`src/rtl/code_pkg.sv`:
```
// Shared constants for the code sender and the sequence lock it drives:
// code geometry, the factory default code, lock status encodings and the
// sender FSM state encodings.
`timescale 1ns/1ps
package code_pkg;

  localparam int DIGIT_W    = 4;
  localparam int NUM_DIGITS = 6;

  // Factory default code, identical to the one hard-wired into the lock.
  localparam logic [DIGIT_W-1:0] D0 = 4'd5;
  localparam logic [DIGIT_W-1:0] D1 = 4'd7;
  localparam logic [DIGIT_W-1:0] D2 = 4'd5;
  localparam logic [DIGIT_W-1:0] D3 = 4'd1;
  localparam logic [DIGIT_W-1:0] D4 = 4'd6;
  localparam logic [DIGIT_W-1:0] D5 = 4'd4;

  // Lock status display encodings.
  localparam logic [1:0] ST_WAIT    = 2'b00;
  localparam logic [1:0] ST_PARTIAL = 2'b01;
  localparam logic [1:0] ST_SUCCESS = 2'b10;
  localparam logic [1:0] ST_ERROR   = 2'b11;

  // Sender FSM states, kept as plain constants for compatibility with
  // existing debug tooling that decodes the raw state value.
  localparam logic [2:0] S_IDLE = 3'd0;
  localparam logic [2:0] S_LRST = 3'd1;
  localparam logic [2:0] S_SEND = 3'd2;
  localparam logic [2:0] S_GAP  = 3'd3;
  localparam logic [2:0] S_WAIT = 3'd4;
  localparam logic [2:0] S_DONE = 3'd5;

  // Outcome of the current or most recent run.
  typedef struct packed {
    logic       success;
    logic       fail;
    logic [1:0] retry_count;
  } result_t;

  // Default digit for a code slot; slots beyond the default code read 0.
  function automatic logic [DIGIT_W-1:0] default_digit(input int slot);
    case (slot)
      0:       return D0;
      1:       return D1;
      2:       return D2;
      3:       return D3;
      4:       return D4;
      5:       return D5;
      default: return '0;
    endcase
  endfunction

endpackage

```
`src/rtl/code_store.sv`:
```
// Programmable code register file: NUM_DIGITS slots of DIGIT_W bits,
// reset to the default code, one guarded write port, async read port.
`timescale 1ns/1ps
module code_store #(
  parameter int NUM_DIGITS = code_pkg::NUM_DIGITS,
  parameter int DIGIT_W    = code_pkg::DIGIT_W
) (
  input  logic               clock,
  input  logic               reset,
  input  logic               wr_en,
  input  logic [2:0]         wr_idx,
  input  logic [DIGIT_W-1:0] wr_digit,
  input  logic [2:0]         rd_idx,
  output logic [DIGIT_W-1:0] rd_digit
);
  import code_pkg::*;

  logic [DIGIT_W-1:0] mem_q [NUM_DIGITS];
  logic [DIGIT_W-1:0] mem_d [NUM_DIGITS];

  // Next-state of the register file: only an existing slot can match
  // wr_idx, so out-of-range indices write nothing.
  always_comb begin
    // NOTE: start from the held value so every path assigns mem_d; a
    // missing default here would infer latches.
    mem_d = mem_q;
    for (int i = 0; i < NUM_DIGITS; i++) begin
      // NOTE: blocking assignments in combinational logic, non-blocking
      // only in clocked blocks.
      if (wr_en && (wr_idx == 3'(i))) mem_d[i] = wr_digit;
    end
  end

  // Slot registers with reset to the default code.
  always_ff @(posedge clock or posedge reset) begin
    if (reset) begin
      // NOTE: this is a small flop array, not a RAM macro, so it can and
      // must be reset: the default code has to be present after reset.
      for (int i = 0; i < NUM_DIGITS; i++) mem_q[i] <= DIGIT_W'(default_digit(i));
    end else begin
      mem_q <= mem_d;
    end
  end

  // Asynchronous read mux.
  always_comb begin
    rd_digit = '0;
    for (int i = 0; i < NUM_DIGITS; i++) begin
      if (rd_idx == 3'(i)) rd_digit = mem_q[i];
    end
  end

endmodule

```
`src/rtl/code_sender.sv`:
```
// Code sender: replays the stored code into a sequence lock one digit per
// step, watches the lock status and retries a bounded number of times.
`timescale 1ns/1ps
module code_sender #(
  parameter int NUM_DIGITS     = code_pkg::NUM_DIGITS,
  parameter int DIGIT_W        = code_pkg::DIGIT_W,
  parameter int GAP_CYCLES     = 0,
  parameter int TIMEOUT_CYCLES = 8,
  parameter int MAX_RETRIES    = 2
) (
  input  logic               clock,
  input  logic               reset,
  input  logic               start,
  input  logic               load_en,
  input  logic [2:0]         load_idx,
  input  logic [DIGIT_W-1:0] load_digit,
  input  logic [1:0]         lock_status,
  output logic [DIGIT_W-1:0] number,
  output logic               number_valid,
  output logic               lock_rst,
  output logic               busy,
  output logic               done,
  output logic               success,
  output logic               fail,
  output logic [1:0]         retry_count
);
  import code_pkg::*;

  // One counter serves both the inter-digit gap and the WAIT timer.
  localparam int CNT_MAX_A = (TIMEOUT_CYCLES > GAP_CYCLES) ? TIMEOUT_CYCLES : GAP_CYCLES;
  localparam int CNT_MAX   = (CNT_MAX_A > 1) ? CNT_MAX_A : 1;
  localparam int CNT_W     = $clog2(CNT_MAX + 1);

  localparam logic [CNT_W-1:0] GAP_LAST     = CNT_W'((GAP_CYCLES > 0) ? GAP_CYCLES - 1 : 0);
  localparam logic [CNT_W-1:0] TIMEOUT_LAST = CNT_W'((TIMEOUT_CYCLES > 0) ? TIMEOUT_CYCLES - 1 : 0);
  localparam logic [2:0]       LAST_IDX     = 3'(NUM_DIGITS - 1);
  localparam logic [1:0]       RETRY_MAX    = 2'(MAX_RETRIES);

  logic [2:0]         state_q, state_d;
  logic [2:0]         idx_q, idx_d;
  logic [CNT_W-1:0]   cnt_q, cnt_d;
  result_t            res_q, res_d;
  logic [DIGIT_W-1:0] number_q, number_d;
  logic               number_valid_q, number_valid_d;
  logic               lock_rst_q, lock_rst_d;
  logic               done_q, done_d;
  logic [DIGIT_W-1:0] code_digit;
  logic               status_fail;

  // Code is only writable while no attempt is in flight.
  code_store #(
    .NUM_DIGITS (NUM_DIGITS),
    .DIGIT_W    (DIGIT_W)
  ) u_store (
    .clock    (clock),
    .reset    (reset),
    .wr_en    (load_en && !busy),
    .wr_idx   (load_idx),
    .wr_digit (load_digit),
    .rd_idx   (idx_d),
    .rd_digit (code_digit)
  );

  assign status_fail = (lock_status == ST_PARTIAL) || (lock_status == ST_ERROR);

  // FSM next-state, digit index, shared counter and run result.
  always_comb begin
    state_d = state_q;
    idx_d   = idx_q;
    cnt_d   = cnt_q;
    res_d   = res_q;
    case (state_q)
      S_IDLE, S_DONE: begin
        if (start) begin
          state_d = S_LRST;
          res_d   = '0;
        end
      end
      S_LRST: begin
        idx_d   = '0;
        cnt_d   = '0;
        state_d = S_SEND;
      end
      S_SEND: begin
        cnt_d = '0;
        if (GAP_CYCLES > 0) begin
          state_d = S_GAP;
        end else if (idx_q == LAST_IDX) begin
          state_d = S_WAIT;
        end else begin
          idx_d = idx_q + 3'd1;
        end
      end
      S_GAP: begin
        if (cnt_q == GAP_LAST) begin
          cnt_d = '0;
          if (idx_q == LAST_IDX) begin
            state_d = S_WAIT;
          end else begin
            idx_d   = idx_q + 3'd1;
            state_d = S_SEND;
          end
        end else begin
          cnt_d = cnt_q + CNT_W'(1);
        end
      end
      S_WAIT: begin
        cnt_d = cnt_q + CNT_W'(1);
        // The lock's display lags by one cycle, so the first WAIT cycle
        // (cnt_q == 0) still shows the previous attempt and is ignored.
        if ((cnt_q != '0) && (lock_status == ST_SUCCESS)) begin
          state_d       = S_DONE;
          res_d.success = 1'b1;
        end else if (((cnt_q != '0) && status_fail) || (cnt_q == TIMEOUT_LAST)) begin
          if (res_q.retry_count < RETRY_MAX) begin
            res_d.retry_count = res_q.retry_count + 2'd1;
            state_d           = S_LRST;
          end else begin
            state_d    = S_DONE;
            res_d.fail = 1'b1;
          end
        end
      end
      default: state_d = S_IDLE;
    endcase
  end

  // Registered outputs derived from the upcoming state so they line up
  // with the state they belong to.
  always_comb begin
    number_valid_d = (state_d == S_SEND);
    number_d       = (state_d == S_SEND) ? code_digit : number_q;
    lock_rst_d     = (state_d == S_LRST);
    done_d         = (state_d == S_DONE) && (state_q != S_DONE);
  end

  // State and output registers; reset aborts any run without a done pulse.
  always_ff @(posedge clock or posedge reset) begin
    if (reset) begin
      state_q        <= S_IDLE;
      idx_q          <= '0;
      cnt_q          <= '0;
      res_q          <= '0;
      number_q       <= '0;
      number_valid_q <= 1'b0;
      lock_rst_q     <= 1'b0;
      done_q         <= 1'b0;
    end else begin
      state_q        <= state_d;
      idx_q          <= idx_d;
      cnt_q          <= cnt_d;
      res_q          <= res_d;
      number_q       <= number_d;
      number_valid_q <= number_valid_d;
      lock_rst_q     <= lock_rst_d;
      done_q         <= done_d;
    end
  end

  assign busy         = (state_q != S_IDLE) && (state_q != S_DONE);
  assign number       = number_q;
  assign number_valid = number_valid_q;
  assign lock_rst     = lock_rst_q;
  assign done         = done_q;
  assign success      = res_q.success;
  assign fail         = res_q.fail;
  assign retry_count  = res_q.retry_count;

endmodule

```
`config.mk`:
```
export PLATFORM = ihp-sg13g2
export DESIGN_NAME = code_sender
export DESIGN_NICKNAME = d
export VERILOG_FILES = /design/src/rtl/code_pkg.sv /design/src/rtl/code_store.sv /design/src/rtl/code_sender.sv
export SDC_FILE = /design/constraint.sdc
export NUM_CORES = 1
export LEC_CHECK = 0
export BUFFER_PORTS_ARGS = -buffer_cell sg13g2_buf_4
export CORE_ASPECT_RATIO = 1.1
export CORE_UTILIZATION = 55
export DETAILED_ROUTE_END_ITERATION = 16
export PLACE_DENSITY = 0.77
export SLEW_MARGIN = 10
export SYNTH_ARGS = -nofsm -noshare
export SYNTH_HDL_FRONTEND = slang
export SYNTH_HIERARCHICAL = 1
export SYNTH_SLANG_ARGS = --single-unit
```
`constraint.sdc`:
```
create_clock -name clock -period 3.3 [get_ports clock]
set_input_delay 0.165 -clock clock [delete_from_list [all_inputs] [get_ports clock]]
set_output_delay 0.165 -clock clock [all_outputs]
set_load 0.02 [all_outputs]
```
==> Implementation_results.wiki <==
{| class="wikitable"
! Metric !! Value
|-
| Antenna violations before repair || 0
|-
| Average wire per cell in the routed design || ~25 µm
|-
| CP top delay family || compound AO/OA/AOI/OAI gates
|-
| Remaining antenna violation count || 0
|-
| Sort of element at the start of the critical path || register
|-
| Buffering stage count on the worst path with inverters included || 1
|-
| Max-cap violations || 0
|-
| Deepest clock path buffer count || 2
|-
| Pins over their fanout limit || 0
|-
| Effective utilization at floorplan || a little under three fifths
|-
| Crit path time final || 1.94 ns
|-
| Non-Filler Cell Area, Final || 0.00469 mm²
|-
| Skew final || roughly 0.0069 ns
|-
| Critical path data arrival time || 2.06 ns
|-
| Worst slew margin || 84.0%
|-
| Delay contributed by the slowest stage of the critical path || approximately 0.34 ns
|-
| Final nets || 279
|-
| Max-slew violation count || 0
|-
| Library cell occupying the most area in the post-synthesis netlist || sg13g2_dfrbpq_1
|-
| Die area || 0.0152 mm²
|-
| Area growth from synthesis to layout || 9.54%
|-
| Iteration count of the initial detailed-routing pass || 4
|-
| Relative contribution of combinational cells to total power || 37.1%
|-
| DP Wirelength || 5.23 mm
|-
| WL Metal2 || 3.70 mm
|-
| Sequential cell fraction of total power || 52.9%
|-
| Chip height || 128 µm
|-
| Pwr Density || 462 mW/mm²
|-
| Mean instance size in the synthesized netlist || 18.5 µm²
|-
| Transition time at the pin with the least slew margin || 0.400 ns
|-
| Count of cells resized by post-cts repair || 0
|-
| Cell at the root of the clock tree || sg13g2_buf_4
|-
| Worst path required time || around 3.4 ns
|-
| Tapcells inserted || 0
|-
| Register bit count reported by yosys || 45
|-
| Proportion of power drawn by the clock network || 9.9%
|-
| Number of antenna cells inserted || 0
|-
| Fraction of power spent switching nets || 27.7%
|-
| Global-route wire length before repair || ~11 mm
|-
| IO Pins || 25
|-
| Cell count after synthesis || 231
|-
| Cells along the critical path || or4_1 > a21o_1 > nor2_1 > a22oi_1 > o21ai_1 > buf_1 > nor2_1 > o21ai_1 > nand4_1 > mux2_1
|-
| Max Clock Freq || 514 MHz
|-
| I/O Buffers || 24
|-
| Internal portion of total power || 0.00157 W
|-
| Number of clock buffers inserted by TritonCTS || 9
|-
| Clock net sink count || between 40 and 50
|-
| Nature of the critical path endpoint || register
|-
| Worst vdd rail ir drop || between 2 and 3 mV
|-
| Endpoint with the worst hold slack || success
|-
| Class of the most critical hold timing path || in -> reg
|-
| Fraction of the yosys area taken by sequential cells || 51.5%
|-
| Die Width || around 120 µm
|-
| Commonest non-fill, non-tap cells in the layout || 45 x sg13g2_dfrbpq_1, 33 x sg13g2_buf_4, 32 x sg13g2_mux2_1
|-
| GRT Total Usage || 6.50%
|-
| Worst r2r src || cnt_q[2]
|-
| Pin count of the biggest net entering global routing || 9
|-
| Final setup violation count || 0
|-
| Number of remaining DRC errors || 0
|-
| Fill cell total of the finished layout || around 400
|-
| Drt initial violations || 127
|-
| Top-area cell type share of the netlist area || 51.5%
|-
| CP startpoint || cnt_q[2]
|-
| Static power due to leakage || between 200 and 250 nW
|-
| Drt total wl || 6.55 mm
|-
| Unrepaired setup endpoints after global routing || no
|-
| Metal4 WL post-DR || about 140 µm
|-
| Cell area after placement || approximately 0.0045 mm²
|-
| Core region area || 0.00758 mm²
|-
| Vias || 1659
|-
| Metal3 wire length || 2.71 mm
|-
| Via density || 6.21
|-
| Final number of hold-violating endpoints || 0
|-
| Net Switching || 0.000599 W
|-
| H-tree depth || 3
|-
| Number of nets in the synthesized netlist || ~240
|-
| Slowest library cell on the worst path || sg13g2_o21ai_1
|-
| Number of cells on the worst reg-to-reg path || 10
|-
| Standard-cell rows || 24
|-
| Tcrit/Tclk final || 58.9%
|-
| Number of library cell types mapped by synthesis || 35
|-
| Ratio of cells with drive above 1 in the final layout || 15.0%
|-
| Setup tns final || 0 ns
|-
| Reg-to-reg endpoint || number[0]
|-
| Status || finished, final reports clean
|-
| Path type of the worst setup path || reg -> reg
|-
| Number of synthesis warnings || 4
|-
| Netlist Area Pre-Place || 0.00428 mm²
|-
| TritonCTS clock tree || built
|-
| Cell depth of the worst min-delay path || 2
|-
| Postcts setup bufs || 0
|-
| Worst hold slack || 0.113 ns
|-
| Worst R2R Setup Slack || 1.36 ns
|-
| Clock-pin slew reported for the worst setup and hold paths after clock tree synthesis || 0.04 ns
|-
| Clock latency reported for the late side of the worst-skew pair || between 0.2 and 0.25 ns
|-
| Crit Path Max Fanout || 8
|-
| Most area-consuming cells after synthesis || sg13g2_dfrbpq_1 52%, sg13g2_mux2_1 14%, sg13g2_o21ai_1 4.7%
|-
| Hold path start || start
|-
| Final global-route overflow total || 0
|-
| Final weighted congestion in routability-driven placement || 0.472
|-
| Most frequent standard cell in the layout excluding fill and tap cells || sg13g2_dfrbpq_1
|-
| Via count of the first global-routing pass || 1689
|-
| Hold bufs inserted after CTS || 0
|}
power by group through the flow:
stage / registers, W / logic, W / clock network [W]
2_1_floorplan: 0.00114 / 0.000661 / 0
3_3_place_gp: 0.00116 / 0.000791 / 0
3_5_place_dp: 0.00116 / 0.000802 / 0
4_1_cts: 0.00115 / 0.000806 / 0.000222
5_1_grt: 0.00117 / 0.000888 / 0.000245
6_report: 0.00115 / 0.000804 / 0.000215
synthesized netlist by cell type (all sizes together):
cell type and number:
mux2 32, and3 3, a21oi 11, and2 4
nand4 5, a21o 3, nor4 3, mux4 1
nor2b 9, xor2 1, or4 4, nor3 1
o21ai 22, buf 10, inv 23, a22oi 6
a221oi 2, xnor2 1, dfrbpq 45, nand3 7
and4 2, or2 3, nand2b 8, nor2 15
nand2 10
layout make-up:
| cell class | instances | area (µm²) | share of cell area (%) |
|---|---|---|---|
| clock buffer | 9 | 131 | 2.79 |
| clock inverter | 3 | 16.3 | 0.348 |
| inverter | 23 | 125 | 2.67 |
| multi-input combinational | 153 | 1790 | 38.2 |
| sequential | 45 | 2200 | 47.0 |
| timing repair buffer | 34 | 421 | 8.98 |
logic make-up (layout without fill, tap and decap cells):
| group | after synthesis | count (layout) | synth area share (%) |
|---|---|---|---|
| flops | 45 | 45 | 51.5 |
| simple gates | 74 | 74 | 16.6 |
| buf+inv | 33 | 69 | 6.66 |
| xor+xnor | 2 | 2 | 0.678 |
| compound gates | 44 | 44 | 10.1 |
| mux | 33 | 33 | 14.5 |
worst register-to-register path, stage by stage, from the launching register on:
cell and delay (ns):
sg13g2_dfrbpq_1 0.23, sg13g2_or4_1 0.30, sg13g2_a21o_1 0.17, sg13g2_nor2_1 0.09
sg13g2_a22oi_1 0.07, sg13g2_o21ai_1 0.34, sg13g2_buf_1 0.23, sg13g2_nor2_1 0.07
sg13g2_o21ai_1 0.09, sg13g2_nand4_1 0.12, sg13g2_mux2_1 0.13
routing by layer:
layer / global-route usage (%) / part of all wire, %
Metal5: 0 / 0
Metal4: 0 / 2.1
Metal3: 9.38 / 41
Metal2: 17.7 / 56
stage by stage:
| step | worst slack (ns) | instances | utilization [%] | power (W) |
|---|---|---|---|---|
| after floorplan | 1.62 | 231 | - | 0.00180 |
| after global placement | 1.41 | 255 | 59.9 | 0.00195 |
| after detailed placement | 1.38 | 255 | 59.9 | 0.00196 |
| after CTS | 1.36 | 267 | 61.9 | 0.00218 |
| after global routing | 1.17 | 267 | 61.9 | 0.00230 |
| final | 1.36 | 267 | 61.9 | 0.00216 |
how the worst max path moves through the flow:
stage                      endpoint  slack (ns)  cells past startpoint
final                     number[0]        1.36                     10
after global routing      number[0]        1.17                     10
after CTS                 number[0]        1.36                     10
after detailed placement  number[0]        1.38                     10
after global placement    number[0]        1.41                     10
after floorplan           number[2]        1.62                     10
sequential cells by signal, indices dropped and copies added, names as in the netlist:
name and count:
cnt_q 4, done 1, fail 1, idx_q 3
lock_rst 1, number 4, number_valid 1, retry_count 2
state_q 3, success 1, u_store/mem_q 24
(Power assumes the default switching activity.)
